File: config.mk
export PLATFORM = asap7
export DESIGN_NAME = perceptron_trainer
export DESIGN_NICKNAME = d
export VERILOG_FILES = /design/src/rtl/perceptron_trainer.sv
export SDC_FILE = /design/constraint.sdc
export NUM_CORES = 1
export LEC_CHECK = 0
export BUFFER_PORTS_ARGS = -buffer_cell BUFx2_ASAP7_75t_R
export CORE_ASPECT_RATIO = 1.25
export CORE_MARGIN = 3
export CORE_UTILIZATION = 59
export CORNER = WC
export DETAILED_ROUTE_END_ITERATION = 10
export PLACE_DENSITY = 0.93
export SYNTH_ARGS = -nofsm -noshare
export SYNTH_HDL_FRONTEND = slang
export SYNTH_SLANG_ARGS = --single-unit
export TNS_END_PERCENT = 100
File: constraint.sdc
# times in ps, capacitances in fF
create_clock -name clk -period 1310 [get_ports clk]
set_clock_uncertainty 10 [all_clocks]
set_input_delay 131 -clock clk [delete_from_list [all_inputs] [get_ports clk]]
set_output_delay 131 -clock clk [all_outputs]
set_load 2 [all_outputs]
File: src/rtl/perceptron_trainer.sv
// Training controller for a 3-input FP16 perceptron: owns the sample store and weights,
// sequences the external sum/activation/update datapath and repeats epochs until clean or limit.
module perceptron_trainer #(
    parameter int TAM       = 16,
    parameter int N_SAMPLES = 4,
    parameter int AW        = 2,
    parameter int SETTLE    = 2,
    parameter int MAX_EPOCH = 16,
    parameter int EW        = 8
) (
    input  logic            clk,
    input  logic            rst,
    input  logic            start,
    input  logic            load_we,
    input  logic [AW-1:0]   load_addr,
    input  logic [TAM-1:0]  load_in0,
    input  logic [TAM-1:0]  load_in1,
    input  logic [TAM-1:0]  load_in2,
    input  logic [TAM-1:0]  load_d,
    input  logic [TAM-1:0]  w_init0,
    input  logic [TAM-1:0]  w_init1,
    input  logic [TAM-1:0]  w_init2,
    output logic [TAM-1:0]  dp_in0,
    output logic [TAM-1:0]  dp_in1,
    output logic [TAM-1:0]  dp_in2,
    output logic [TAM-1:0]  dp_w0,
    output logic [TAM-1:0]  dp_w1,
    output logic [TAM-1:0]  dp_w2,
    output logic [TAM-1:0]  dp_d,
    output logic            calc_en,
    output logic            upd_en,
    input  logic [TAM-1:0]  y_in,
    input  logic [TAM-1:0]  w_upd0,
    input  logic [TAM-1:0]  w_upd1,
    input  logic [TAM-1:0]  w_upd2,
    output logic            busy,
    output logic            done,
    output logic            converged,
    output logic [EW-1:0]   epoch_cnt,
    output logic [AW:0]     err_cnt
);

    localparam int CW = $clog2(SETTLE + 1);

    typedef enum logic [2:0] {
        S_IDLE  = 3'd0,
        S_FETCH = 3'd1,
        S_CALC  = 3'd2,
        S_EVAL  = 3'd3,
        S_UPD   = 3'd4,
        S_NEXT  = 3'd5,
        S_DONE  = 3'd6
    } state_t;

    state_t                 state_r;
    logic [CW-1:0]          cnt_r;
    logic [AW-1:0]          idx_r;
    logic [4*TAM-1:0]       mem_r [N_SAMPLES];

    logic                   load_ok_s;
    logic                   last_idx_s;
    logic                   last_epoch_s;
    logic                   settle_last_s;
    logic [EW-1:0]          epoch_inc_s;

    assign load_ok_s     = load_we && !busy && ({1'b0, load_addr} < (AW+1)'(N_SAMPLES));
    assign last_idx_s    = (idx_r == AW'(N_SAMPLES - 1));
    assign settle_last_s = (cnt_r == CW'(SETTLE - 1));
    // Saturating epoch increment; the limit test uses the pre-increment count plus one.
    assign epoch_inc_s   = (epoch_cnt == {EW{1'b1}}) ? epoch_cnt : epoch_cnt + EW'(1);
    assign last_epoch_s  = (({1'b0, epoch_cnt} + (EW+1)'(1)) == (EW+1)'(MAX_EPOCH));

    // Sample store: written only while idle/done, never cleared by reset.
    always_ff @(posedge clk) begin
        if (load_ok_s) begin
            mem_r[load_addr] <= {load_in0, load_in1, load_in2, load_d};
        end
    end

    // Sequencer with registered datapath controls, weights and status.
    always_ff @(posedge clk or posedge rst) begin
        if (rst) begin
            state_r   <= S_IDLE;
            cnt_r     <= '0;
            idx_r     <= '0;
            dp_in0    <= '0;
            dp_in1    <= '0;
            dp_in2    <= '0;
            dp_d      <= '0;
            dp_w0     <= '0;
            dp_w1     <= '0;
            dp_w2     <= '0;
            calc_en   <= 1'b0;
            upd_en    <= 1'b0;
            busy      <= 1'b0;
            done      <= 1'b0;
            converged <= 1'b0;
            epoch_cnt <= '0;
            err_cnt   <= '0;
        end else begin
            case (state_r)
                S_IDLE, S_DONE: begin
                    if (start) begin
                        dp_w0     <= w_init0;
                        dp_w1     <= w_init1;
                        dp_w2     <= w_init2;
                        idx_r     <= '0;
                        epoch_cnt <= '0;
                        err_cnt   <= '0;
                        done      <= 1'b0;
                        converged <= 1'b0;
                        busy      <= 1'b1;
                        state_r   <= S_FETCH;
                    end else begin
                        state_r   <= state_r;
                    end
                end
                S_FETCH: begin
                    {dp_in0, dp_in1, dp_in2, dp_d} <= mem_r[idx_r];
                    cnt_r   <= '0;
                    calc_en <= 1'b1;
                    state_r <= S_CALC;
                end
                S_CALC: begin
                    if (settle_last_s) begin
                        state_r <= S_EVAL;
                    end else begin
                        cnt_r   <= cnt_r + CW'(1);
                    end
                end
                S_EVAL: begin
                    // Bitwise compare: +0 and -0 are deliberately treated as different.
                    if (y_in != dp_d) begin
                        cnt_r   <= '0;
                        upd_en  <= 1'b1;
                        state_r <= S_UPD;
                    end else begin
                        calc_en <= 1'b0;
                        state_r <= S_NEXT;
                    end
                end
                S_UPD: begin
                    if (settle_last_s) begin
                        dp_w0   <= w_upd0;
                        dp_w1   <= w_upd1;
                        dp_w2   <= w_upd2;
                        err_cnt <= err_cnt + (AW+1)'(1);
                        calc_en <= 1'b0;
                        upd_en  <= 1'b0;
                        state_r <= S_NEXT;
                    end else begin
                        cnt_r   <= cnt_r + CW'(1);
                    end
                end
                S_NEXT: begin
                    if (!last_idx_s) begin
                        idx_r   <= idx_r + AW'(1);
                        state_r <= S_FETCH;
                    end else begin
                        epoch_cnt <= epoch_inc_s;
                        if (err_cnt == '0) begin
                            converged <= 1'b1;
                            done      <= 1'b1;
                            busy      <= 1'b0;
                            state_r   <= S_DONE;
                        end else if (last_epoch_s) begin
                            converged <= 1'b0;
                            done      <= 1'b1;
                            busy      <= 1'b0;
                            state_r   <= S_DONE;
                        end else begin
                            idx_r     <= '0;
                            err_cnt   <= '0;
                            state_r   <= S_FETCH;
                        end
                    end
                end
                default: begin
                    calc_en <= 1'b0;
                    upd_en  <= 1'b0;
                    busy    <= 1'b0;
                    state_r <= S_IDLE;
                end
            endcase
        end
    end

endmodule

# Word-level counts from Yosys, hierarchy flattened
# Memories as Yosys holds them, arrays and structs flattened. A register that Yosys moved wholly into a read port is not among the register bits.
# Cells that the tools add are included.
# totals
register_bits,71
ramBits,256
in_bits,182
wordCells,124
memories,1
# classes
addsub,5
n_eq_ne,24
n_mux,55
bitwise_logic,3
reduce_logical,23
# mem_list
name,words,width,rd,rd_ports_with_merged_regs,wr,line_no,rtl
mem_r,4,64,1,1,1,58,logic [4*TAM-1:0] mem_r [N_SAMPLES];
# ops
cell,n
two-way mux 16 bit,6
one-hot mux 16 bit (2 select lines),3
two-way mux 3 bit,11
two-way mux 8 bit,3
inequality test 2 bit (second input constant),10
one-hot mux 3 bit (6 select lines),1
two-way mux 1 bit,16
inequality test 16 bit,1
one-hot mux 8 bit (2 select lines),1
AND reduction 4 bit,4
AND reduction 3 bit,5
two-way mux 2 bit,6
adder 8 x 1 -> 9 bit (second input constant),1
equality test 3 bit (second input constant),3
equality test 9 x 5 -> 1 bit (second input constant),1
inequality test 3 bit (second input constant),3
one-hot mux 3 bit (3 select lines),1
adder 8 x 1 -> 8 bit (second input constant),1
equality test 8 bit (second input constant),1
OR reduction 4 bit,2
equality test 3 x 2 -> 1 bit (second input constant),2
zero test 3 bit,2
one-hot mux 1 bit (3 select lines),2
one-hot mux 2 bit (3 select lines),1
other kinds (16),23

# Depth between registers and ports, before layout
# Gate-level depths: netlist of run 1.
# depth
ltp_word,6
ltp_mapped,8
mapped_depth_nobuf,5

# Worst setup path after synthesis of run 1
# Ideal clock, no wire load.
# synth_path
path_type,flip-flop to flip-flop
start,reg epoch_cnt[4]
end,reg epoch_cnt[0]
setup_time_ps,35.4
t_arrival_ps,405.4
t_required_ps,1264.6
slack_ps,859.2
stages_incl_launch_ff,7
synth_period_minus_slack_ps,450.8
path_cell_list,DFFASRHQNx1 > OR5x1 > OR4x1 > AO22x2 > BUFx6f > NAND2x1 > AND3x2
# synth_via
elab_chain_len,3
# synth_lines
item,line_no,rtl
start: declaration,39,"output logic [EW-1:0] epoch_cnt,"
start signal: assignment,160,epoch_cnt <= epoch_inc_s;
equality test 8 bit,70,assign epoch_inc_s = (epoch_cnt == {EW{1'b1}}) ? epoch_cnt : epoch_cnt + EW'(1);
inequality test 2 bit (no source line),--,
AND reduction 4 bit (no source line),--,
# Every way passes these cells.
# A chain may end at the register's enable or synchronous reset.

# Final worst setup path of run 1
# layout_path
start,reg state_r[0]
end,reg dp_in2[9]
# layout_via
elab_chain_len,1
# layout_lines
item,line_no,rtl
start: declaration,55,state_t state_r;
start signal: assignment,115,state_r <= state_r;
equality test 3 x 1 -> 1 bit,101,case (state_r)
end signal: assignment,119,"{dp_in0, dp_in1, dp_in2, dp_d} <= mem_r[idx_r];"
end: declaration,25,"output logic [TAM-1:0] dp_in2,"
# Every way passes these cells.

==> summary.txt, run 1 <==
Status
  – Status: finished, final reports clean

Clock tree
  – TritonCTS clock tree: done
  – CTS H-Tree Depth: 1
  – Clock root buffer: BUFx8
  – CTS Buf Count: 21
  – Num Clock Sinks: roughly 400
  – Setup bufs post-CTS: 0
  – Hold bufs inserted after CTS: 0
  – Clk slew on worst S/H paths: approximately 26 ps
  – Skew-Pair Late Insertion Delay: 130 ps
  – Clock Tree Buf Depth: 3
  – Post_cts resized: 0

Power
  – Pwr per Cell Area: 4950 mW/mm^2
  – Leak pwr: 3010 nW
  – Clk network pwr share: 13.1%
  – Sw Ratio: 34.0%
  – Cell Int Power: 0.971 mW
  – Share of total power in combinational logic: 44.6%
  – Sw power: around 0.50 mW
  – VDD IR-drop max: 1.52 mV
  – Sequential share of power: 42.3%

STA
  – Worst hold slack: about 27 ps
  – Worst slew margin: roughly 4.3%
  – Unrepaired setup endpoints after global routing: no
  – Fin crit share: ~54%
  – Slew Limit Fails: 0
  – Fin. Hold Viols: 0
  – Setup TNS: 0 ps
  – Final Setup Violations: 0
  – Worst-Margin Slew: 306 ps
  – Period minus WS final: around 700 ps
  – Max frequency: approximately 1400 MHz

Cells and area
  – Share of cells above drive strength 1: approximately 28%
  – P&R area growth vs syn: 12.5%
  – Final nets: 2552
  – Most common cell after layout, fill and taps aside: AO21x1
  – Fillcell total: roughly 2.2k
  – Antenna cell count: 0
  – Most frequent cells in the layout: AO21x1 (380), BUFx2 (315), INVx1 (265)

Route
  – M4 WL: roughly 960 um
  – Via Count: roughly 19k
  – 1st-iter DRT viols: 490
  – WL M3: roughly 2800 um
  – Post-Route WL: 6200 um
  – Wire length on M2: between 2000 and 2500 um
  – First-pass DRT Iterations: 4
  – Post-route ant nets: 0
  – Drt wl/cell: 2.43 um
  – Vias per inst: around 7.2
  – DRC viols: 0

Global route
  – First-pass GRT wire length: a little over 9000 um
  – Congestion Overflow GR: 0
  – Total GRT Usage: under 10%
  – Vias in the first global route: 16.8k
  – Largest net degree at the start of global routing: 132

Critical path
  – Worst Path Required: roughly 1400 ps
  – Critical path, cell by cell: INVx1 -> AND3x1 -> BUFx2 -> OA211x2 -> AOI21x1
  – Critical path's slowest cell: DFFASRHQNx1
  – Setup crit end kind: register
  – Max incr delay on CP: 161 ps
  – Critical path type: register to register
  – CP arrival: ~780 ps
  – Critical path launch point type: register
  – Cell depth of the worst flop-to-flop path: 5
  – Worst-path fanout max: 43

Synth
  – Synth unique cells: 37
  – Post-synthesis adder-cell area fraction: 0%
  – Ranking of synthesized cells by area: DFFHQNx1 (28%), DFFASRHQNx1 (19%), AO21x1 (13%), NOR2x1 (8.7%), OA211x2 (5.8%)
  – Yosys top cell by area: DFFHQNx1
  – Simple-Gate Fraction of Synth Area: a little under a fifth
  – Main combinational cell family by area after synthesis: compound AO/OA/AOI/OAI gates
  – Post-synthesis register bit count: 391
  – Post-synthesis instance total: 2031
  – Seq/Total Area, Yosys: a little under half
  – Xor/xnor share of the synthesized area: ~1.1%
  – Compound-Gate Fraction of Synth Area: between 20 and 25%
  – Syn avg cell area: around 0.13 um^2
  – Yosys top cell area share: ~28%
  – Mapped cell area: 265 um^2
  – Syn. warnings: 1

Floorplan
  – Die X: approximately 25 um
  – I/O pins: 310
  – Core area: roughly 440 um^2
  – DIE AREA: 742 um^2
  – Row count: 86
  – Chip height: about 30 um
  – Initial Util: 60.4%

Placement
  – Port bufs: a little over 300
  – Final HPWL DP: 4400 um
  – Gpl congestion: ~0.59

Hold path
  – HP Class: input port to register
  – Cell depth of the worst hold path: 2

Flow run
  – Maxcap violations: 0
==> cell families (layout without fill, tap and decap cells) <==
| group | count (synthesis) | in the layout |
|---|---|---|
| AND/OR/NAND/NOR | 553 | 553 |
| flip-flops | 391 | 391 |
| buffers and inverters | 415 | 634 |
| XOR/XNOR | 18 | 18 |
| AO/OA/AOI/OAI | 653 | 653 |
| other | 1 | 135 |
==> power by group through the flow <==
stage                     Clock (mW)  Combinational [mW]  Sequential (mW)
after floorplan                    0               0.560            0.615
after global placement             0               0.643            0.629
after detailed placement           0               0.653            0.632
after CTS                      0.195               0.657            0.624
after global routing           0.203               0.692            0.633
final                          0.194               0.657            0.625
==> worst paths after layout <==
check / from / slack, ps / to
setup / recovery: state_r[0] / 606 / dp_in2[9]
hold / removal: load_in1[9] / 27 / mem_r[1][41]
setup reg to reg: state_r[0] / 606 / dp_in2[9]
hold reg to reg: dp_in0[8] / 73 / dp_in0[8]
max in group asynchronous: rst / 1033 / dp_in0[6]
min in group asynchronous: rst / 35 / dp_in2[6]
==> per-layer routing <==
metal  up-vias  track usage [%]
M1        7160                -
M2        9868             20.6
M4         211             4.21
M6           0                0
M5           4             3.66
M3        1271             18.6
M7           -                0
==> registers in the layout, summed over array words and instances (netlist names), 2 cells and up <==
signal and flops:
mem_r 256, dp_d 16, dp_in0 16, dp_in1 16, dp_in2 16, dp_w0 16
dp_w1 16, dp_w2 16, epoch_cnt 8, err_cnt 3, state_r 3, cnt_r 2
idx_r 2
==> synthesized netlist by cell type, drive strengths merged <==
| cell type | count |
|---|---|
| AND2 | 70 |
| AND3 | 61 |
| AND4 | 5 |
| AND5 | 2 |
| AO21 | 382 |
| AO22 | 2 |
| AO221 | 3 |
| AO222 | 1 |
| AO31 | 3 |
| AO32 | 2 |
| AOI21 | 71 |
| AOI22 | 1 |
| BUF | 147 |
| DFFASRHQN | 135 |
| DFFHQN | 256 |
| INV | 268 |
| NAND2 | 124 |
| NOR2 | 264 |
| OA21 | 52 |
| OA211 | 132 |
| OAI21 | 4 |
| OR2 | 1 |
| OR3 | 11 |
| OR4 | 9 |
| OR5 | 6 |
| TIEHI | 1 |
| XNOR2 | 17 |
| XOR2 | 1 |
==> area by class of cell <==
type / count / area, um^2 / area share (%)
Tap cell: 172 / 5.02 / 1.68
Clock buffer: 30 / 7.71 / 2.59
Inverter: 268 / 11.8 / 3.96
Clock inverter: 7 / 0.787 / 0.264
Multi-Input combinational cell: 1224 / 117 / 39.1
Tie cell: 135 / 5.90 / 1.98
Sequential cell: 391 / 126 / 42.2
Timing Repair Buffer: 329 / 24.6 / 8.25
==> through the flow <==
step	power [mW]	area [um^2]	instances	setup WS [ps]	util (%)
floorplan	1.18	271	2165	526	-
global placement	1.27	290	2519	649	66.0
detailed placement	1.29	290	2519	640	66.0
CTS	1.48	298	2556	628	68.0
global route	1.53	298	2556	590	68.0
finish	1.48	298	2556	606	68.0
==> critical path, delay by kind of cell, from the launching register on <==
kind / cells / cell delay, ps
flip-flops: 1 / 161
buffers and inverters: 2 / 220
AO/OA/AOI/OAI: 2 / 134
AND/OR/NAND/NOR: 1 / 110
Note: power is estimated with default switching activity, not from simulation.
==> run 2, diff against run 1 <==
- ABC_AREA: unset -> 1
- CORE_UTILIZATION: 59 -> 58
- PLACE_DENSITY: 0.93 -> 0.92
- clock period: 1310 -> 710 ps (I/O delays scaled with it)
==> summary.txt, run 2 <==
Critical path
  – Critical path's slowest cell: BUFx3
  – Critical path launch point type: register
  – Worst Path Required: 801 ps (-582 ps)
  – Setup crit end kind: register
  – Critical path type: register to register
  – CP Launch Point: idx_r[0]
  – Max incr delay on CP: 136 ps (-25 ps)
  – RR Startpoint: idx_r[0]
  – Reg2reg end: dp_in2[3]
  – Register-to-register setup slack: 99 ps (-507 ps)
  – CP Capture Point: dp_in2[3]
  – Crit path top cell by count: OA21x2
  – Critical path, cell by cell: BUFx5 -> BUFx3 -> OA21x2 -> OA21x2 -> OA21x2 -> AO21x1
  – Worst-path fanout max: 74 (+72%)
  – CP arrival: 702 ps (-75 ps)
  – Cell depth of the worst flop-to-flop path: 6 (+1)

STA
  – Worst hold slack: 4.55 ps (-22.4 ps)
  – Worst-Margin Slew: 304 ps (-1.98 ps)
  – Unrepaired setup endpoints after global routing: no
  – Fin. Hold Viols: 0 (unchanged)
  – Fin crit share: 86.1% (+32 points)
  – Setup TNS: 0 ps (unchanged)
  – Final Setup Violations: 0 (unchanged)
  – Slew Limit Fails: 0 (unchanged)
  – Max frequency: 1640 MHz (+15%)
  – Worst slew margin: 4.96% (+0.62 points)
  – Period minus WS final: 611 ps (-92.6 ps)

Global route
  – Largest net degree at the start of global routing: 85 (-36%)
  – First-pass GRT wire length: 10500 um (+12%)
  – Total GRT Usage: 10.2% (+0.64 points)
  – Vias in the first global route: 19.3k (+15%)
  – Congestion Overflow GR: 0 (unchanged)

Route
  – Post-Route WL: 6980 um (+13%)
  – First-pass DRT Iterations: 4 (unchanged)
  – Via Count: 20.9k (+13%)
  – 1st-iter DRT viols: 480 (-2.0%)
  – Drt wl/cell: 2.35 um (-3.3%)
  – DRC viols: 0 (unchanged)
  – Post-route ant nets: 0 (unchanged)
  – Vias per inst: 7.03 (-3.0%)

Synth
  – Ranking of synthesized cells by area: DFFHQNx1 (27%), DFFASRHQNx1 (18%), AO21x1 (12%), OA21x2 (12%), NOR2x1 (8.9%)
  – Syn. warnings: 1 (unchanged)
  – Most frequent cell after synthesis: INVx1
  – Synth unique cells: 28 (-24%)
  – Syn avg cell area: 0.123 um^2 (-5.7%)
  – Ys async rst share: 34.5% (unchanged)
  – Mapped cell area: 279 um^2 (+5.4%)
  – Post-synthesis register bit count: 391 (unchanged)
  – Yosys top cell by area: DFFHQNx1
  – Synth top cells by count: INVx1 (471), AO21x1 (378), OA21x2 (323)
  – Yosys top cell area share: 26.7% (-1.4 points)
  – Seq/Total Area, Yosys: 45.0% (-2.4 points)
  – Ys flop type: DFFHQNx1
  – Post-synthesis instance total: 2270 (+12%)

Cells and area
  – Fin area: 325 um^2 (+8.8%)
  – Largest Register: mem_r
  – Final nets: 2960 (+16%)
  – Fillcell total: 2194 (+1.5%)
  – Share of cells above drive strength 1: 32.1% (+4.5 points)
  – Most frequent cells in the layout: BUFx2 (475), INVx1 (466), AO21x1 (378)
  – Most common cell after layout, fill and taps aside: BUFx2
  – Max FFs per register: 256 (unchanged)
  – Antenna cell count: 0 (unchanged)
  – P&R area growth vs syn: 16.1%
  – Core Util, Final: 68.1% (+0.14 points)

Power
  – Share of total power in combinational logic: 48.1% (+3.5 points)
  – Leak pwr: 3650 nW (+21%)
  – Sw power: 0.946 mW (+89%)
  – VDD IR-drop max: 4.21 mV (+180%)
  – Pwr per Cell Area: 8200 mW/mm^2 (+66%)
  – Clk network pwr share: 13.8% (+0.7 points)
  – Sw Ratio: 35.5% (+1.5 points)
  – Cell Int Power: 1.71 mW (+76%)
  – Sequential share of power: 38.1% (-4.2 points)

Clock tree
  – TritonCTS clock tree: done
  – CTS H-Tree Depth: 1 (unchanged)
  – Clock root buffer: BUFx8
  – Setup bufs post-CTS: 0 (unchanged)
  – Clk slew on worst S/H paths: 25 ps (about the same)
  – CTS Buf Count: 21 (unchanged)
  – Skew-Pair Late Insertion Delay: 134 ps (+4 ps)
  – Clock Tree Buf Depth: 3 (unchanged)
  – Num Clock Sinks: 391 (unchanged)

Flow run
  – Maxcap violations: 0 (unchanged)

Floorplan
  – Initial Util: 58.7% (-1.8 points)
  – DIE AREA: 783 um^2 (+5.6%)
  – Row count: 90 (+4.7%)
  – Die X: 25.6 um (+2.7%)
  – Core area: 476 um^2 (+8.5%)
  – I/O pins: 310 (unchanged)
  – Chip height: 30.5 um (+2.8%)

Placement
  – Port bufs: 309 (unchanged)
  – Gpl congestion: 0.566 (-3.6%)
  – Placed Area: 305 um^2 (+5.1%)
  – Final HPWL DP: 4650 um (+5.6%)

Status
  – Status: finished, final reports clean

Hold path
  – HP Class: input port to register
-- run 2: changes by cell type after synthesis, moves of 17 or more --
cell / change
OA211x2: -132
NAND2x1: -32
AND2x2: -60
XOR2x2: +18
NOR2x1: +21
AND3x1: -49
AOI21x1: -56
OAI21x1: +112
XNOR2x2: -17
OA21x2: +271
INVx1: +204
-- run 2: cells by family after synthesis --
| logic type | share of synthesized area [%] |
|---|---|
| xor+xnor | 1.09 |
| compound gates | 29.1 |
| simple gates | 13.0 |
| buf+inv | 11.8 |
| flops | 45.0 |
| other cells | 0.0157 |
-- run 2: timing repair --
item / in CTS / in global routing
hold buffers: 152 / 2
endpoints found under the hold margin: 109 / 2
gates resized for setup: 0 / 0
-- run 2: how the worst min path moves through the flow --
stage                 from         to  slack, ps  cells past startpoint
2_1_floorplan     cnt_r[1]   cnt_r[1]         68                      1
3_3_place_gp      cnt_r[1]   cnt_r[1]         72                      1
3_5_place_dp      cnt_r[1]   cnt_r[1]         75                      1
4_1_cts         w_init0[3]   dp_w0[3]       0.06                      5
5_1_grt        w_init0[15]  dp_w0[15]        0.1                      5
6_report       w_init1[10]  dp_w1[10]          5                      5
-- run 2: power by group through the flow --
stage / registers, mW / logic [mW] / clock network, mW
2_1_floorplan: 1.02 / 1.06 / 0
3_3_place_gp: 1.03 / 1.21 / 0
3_5_place_dp: 1.03 / 1.23 / 0
4_1_cts: 1.01 / 1.27 / 0.369
5_1_grt: 1.03 / 1.34 / 0.382
6_report: 1.02 / 1.28 / 0.366
-- run 2: critical path, delay by kind of cell (launching register included) --
kind	cells	cell delay, ps
buf+inv	2	238
flops	1	112
compound gates	4	158
-- run 2: cell type report --
cell class / count / area [um^2] / share of cell area, %
Inverter: 475 / 21.1 / 6.51
Clock inverter: 5 / 0.467 / 0.144
Tap cell: 180 / 5.25 / 1.62
Timing Repair Buffer: 493 / 36.9 / 11.4
Multi-Input combinational cell: 1261 / 121 / 37.2
Clock buffer: 33 / 8.30 / 2.56
Tie cell: 135 / 5.90 / 1.82
Sequential cell: 391 / 126 / 38.8
-- run 2: routing by layer --
metal	routed length (um)	part of all wire, %	track usage [%]	vias to the layer above
M1	-	-	-	7942
M5	272	3.9	2.56	0
M6	0	0	0	0
M4	1050	15	3.91	178
M2	2350	34	22.3	11206
M3	3310	47	21.0	1564
M7	0	0	0	-
-- run 2: through the flow --
step	setup slack, ps	power (mW)	cells
finish	98.7	2.66	2973
global route	89.1	2.75	2973
CTS	118	2.65	2971
detailed placement	119	2.26	2781
global placement	129	2.23	2781
floorplan	235	2.08	2404
==> run 3, diff against run 2 <==
- CELL_PAD_IN_SITES_DETAIL_PLACEMENT: unset -> 0
- CELL_PAD_IN_SITES_GLOBAL_PLACEMENT: unset -> 1
- CORE_UTILIZATION: 58 -> 46
- PLACE_DENSITY: 0.92 -> 0.93
==> summary.txt, run 3 (synthesis gave the netlist of run 2 again) <==
Flow run
  – Maxcap violations: 0 (unchanged)

Floorplan
  – I/O pins: 310 (unchanged)
  – Chip height: 33.6 um (+9.9%)
  – DIE AREA: 941 um^2 (+20%)
  – Initial Util: 46.6% (-12 points)
  – Die X: 28.0 um (+9.4%)
  – Core area: 599 um^2 (+26%)
  – Row count: 101 (+12%)

Placement
  – Final HPWL DP: 4680 um (+0.53%)
  – Port bufs: 309 (unchanged)
  – Placed Area: 305 um^2 (+0.28%)
  – Gpl congestion: 0.552 (-2.4%)
  – Worst slack, placed: 132 ps (+12.8 ps)
  – Cells after DPL: 2805 (+0.86%)

Clock tree
  – Clk slew on worst S/H paths: 25 ps (about the same)
  – Post_cts resized: 0 (unchanged)
  – Setup bufs post-CTS: 0 (unchanged)
  – Num Clock Sinks: 391 (unchanged)
  – Skew-Pair Late Insertion Delay: 134 ps (about the same)
  – CTS Buf Count: 22 (+4.8%)
  – Clock root buffer: BUFx8
  – Hold bufs inserted after CTS: 184 (+21%)
  – TritonCTS clock tree: done
  – Clock Tree Buf Depth: 3 (unchanged)
  – CTS H-Tree Depth: 1 (unchanged)

Route
  – DRC viols: 0 (unchanged)
  – 1st-iter DRT viols: 358 (-25%)
  – Vias per inst: 6.80 (-3.3%)
  – Drt wl/cell: 2.26 um (-3.9%)
  – Post-route ant nets: 0 (unchanged)
  – First-pass DRT Iterations: 4 (unchanged)
  – Via Count: 20.6k (-1.4%)
  – Post-Route WL: 6840 um (-2.0%)

Cells and area
  – Most common cell after layout, fill and taps aside: BUFx2
  – Seq. cell area: 126 um^2 (unchanged)
  – Final nets: 2996 (+1.2%)
  – Post-Layout Cell Count: 3032 (+2.0%)
  – Share of cells above drive strength 1: 33.0% (+0.89 points)
  – Max FFs per register: 256 (unchanged)
  – Most frequent cells in the layout: BUFx2 (506), INVx1 (466), AO21x1 (378)
  – Antenna cell count: 0 (unchanged)
  – Multi-input logic area: 121 um^2 (unchanged)
  – P&R area growth vs syn: 18.0%
  – Fillcell total: 2944 (+34%)
  – Largest Register: mem_r
  – Fin area: 330 um^2 (+1.6%)

STA
  – Max frequency: 1680 MHz (+2.8%)
  – Unrepaired setup endpoints after global routing: no
  – Worst hold slack: 6.74 ps (+2.18 ps)
  – Worst setup margin: 115 ps (+16.7 ps)
  – Period minus WS final: 595 ps (-16.7 ps)
  – Fin. Hold Viols: 0 (unchanged)
  – Worst-Margin Slew: 295 ps (-9.61 ps)
  – Final Setup Violations: 0 (unchanged)
  – Fin crit share: 83.7% (-2.4 points)
  – Worst slew margin: 7.96% (+3.0 points)
  – Setup TNS: 0 ps (unchanged)
  – Slew Limit Fails: 0 (unchanged)

Critical path
  – Worst Path Required: 797 ps (-4 ps)
  – Critical path's slowest cell: DFFASRHQNx1
  – Worst-path fanout max: 52 (-30%)
  – CP Launch Point: state_r[0]
  – CP Capture Point: dp_w2[3]
  – Critical path launch point type: register
  – Critical path type: register to register
  – CP arrival: 681 ps (-21 ps)
  – Setup crit end kind: register
  – Cell depth of the worst flop-to-flop path: 10 (+4)
  – Register-to-register setup slack: 115 ps (+17 ps)
  – Max incr delay on CP: 147 ps (+11 ps)
  – Critical path, cell by cell: INVx5 -> AO21x2 -> NOR2x2 -> NAND2x2 -> INVx2 -> OR3x1 -> BUFx6f -> NAND2x1 -> OAI21x1 -> BUFx2
  – Reg2reg end: dp_w2[3]
  – RR Startpoint: state_r[0]

Hold path
  – HP Class: input port to register

Power
  – VDD IR-drop max: 6.26 mV (+49%)
  – Pwr per Cell Area: 8310 mW/mm^2 (+1.2%)
  – Leak pwr: 3730 nW (+2.3%)

Global route
  – First-pass GRT wire length: 10300 um (-1.2%)
  – Total GRT Usage: 8.40% (-1.8 points)
  – Congestion Overflow GR: 0 (unchanged)
  – Vias in the first global route: 18.8k (-2.7%)
  – Largest net degree at the start of global routing: 76 (-11%)

Status
  – Status: finished, final reports clean
==> run 3: critical path, delay by kind of cell (launching register included) <==
kind	cells	cell delay, ps
simple gates	4	142
buf+inv	4	163
compound gates	2	72
flops	1	147
==> run 3: metrics by stage <==
stage / total power [mW] / utilization, %
3_5_place_dp: 2.26 / 50.9
2_1_floorplan: 2.08 / -
6_report: 2.74 / 55.0
5_1_grt: 2.84 / 55.0
4_1_cts: 2.75 / 55.0
3_3_place_gp: 2.24 / 50.9
==> run 3: layer usage <==
metal	global-route usage, %	wire length, um	vias up
M7	0	0	-
M2	18.9	2580	11186
M5	2.17	264	0
M6	0	0	0
M4	3.64	900	143
M3	16.3	3090	1261
M1	-	-	8015
==> run 3: worst min path at each step <==
stage	slack [ps]	end	cells past startpoint	from
final	7	mem_r[2][39]	4	load_in1[7]
after global routing	0.4	dp_w1[7]	5	w_init1[7]
after CTS	0.02	dp_w0[6]	5	w_init0[6]
after detailed placement	73	cnt_r[1]	1	cnt_r[1]
after global placement	71	cnt_r[1]	1	cnt_r[1]
after floorplan	68	cnt_r[1]	1	cnt_r[1]
==> run 3: layout make-up <==
| type | count | share of cell area (%) |
|---|---|---|
| clock inverters | 7 | 0.265 |
| clock buffers | 33 | 3.00 |
| tie cells | 135 | 1.79 |
| repair buffers | 528 | 12.0 |
| multi-input cells | 1261 | 36.6 |
| inverters | 475 | 6.41 |
| well taps | 202 | 1.79 |
| flip-flops and latches | 391 | 38.2 |
==> run 3: report_power, final <==
part / internal [mW] / leakage [nW] / switching [mW]
Combinational: 0.616 / 2440 / 0.685
Clock: 0.238 / 227 / 0.182
Sequential: 0.932 / 1060 / 0.0808
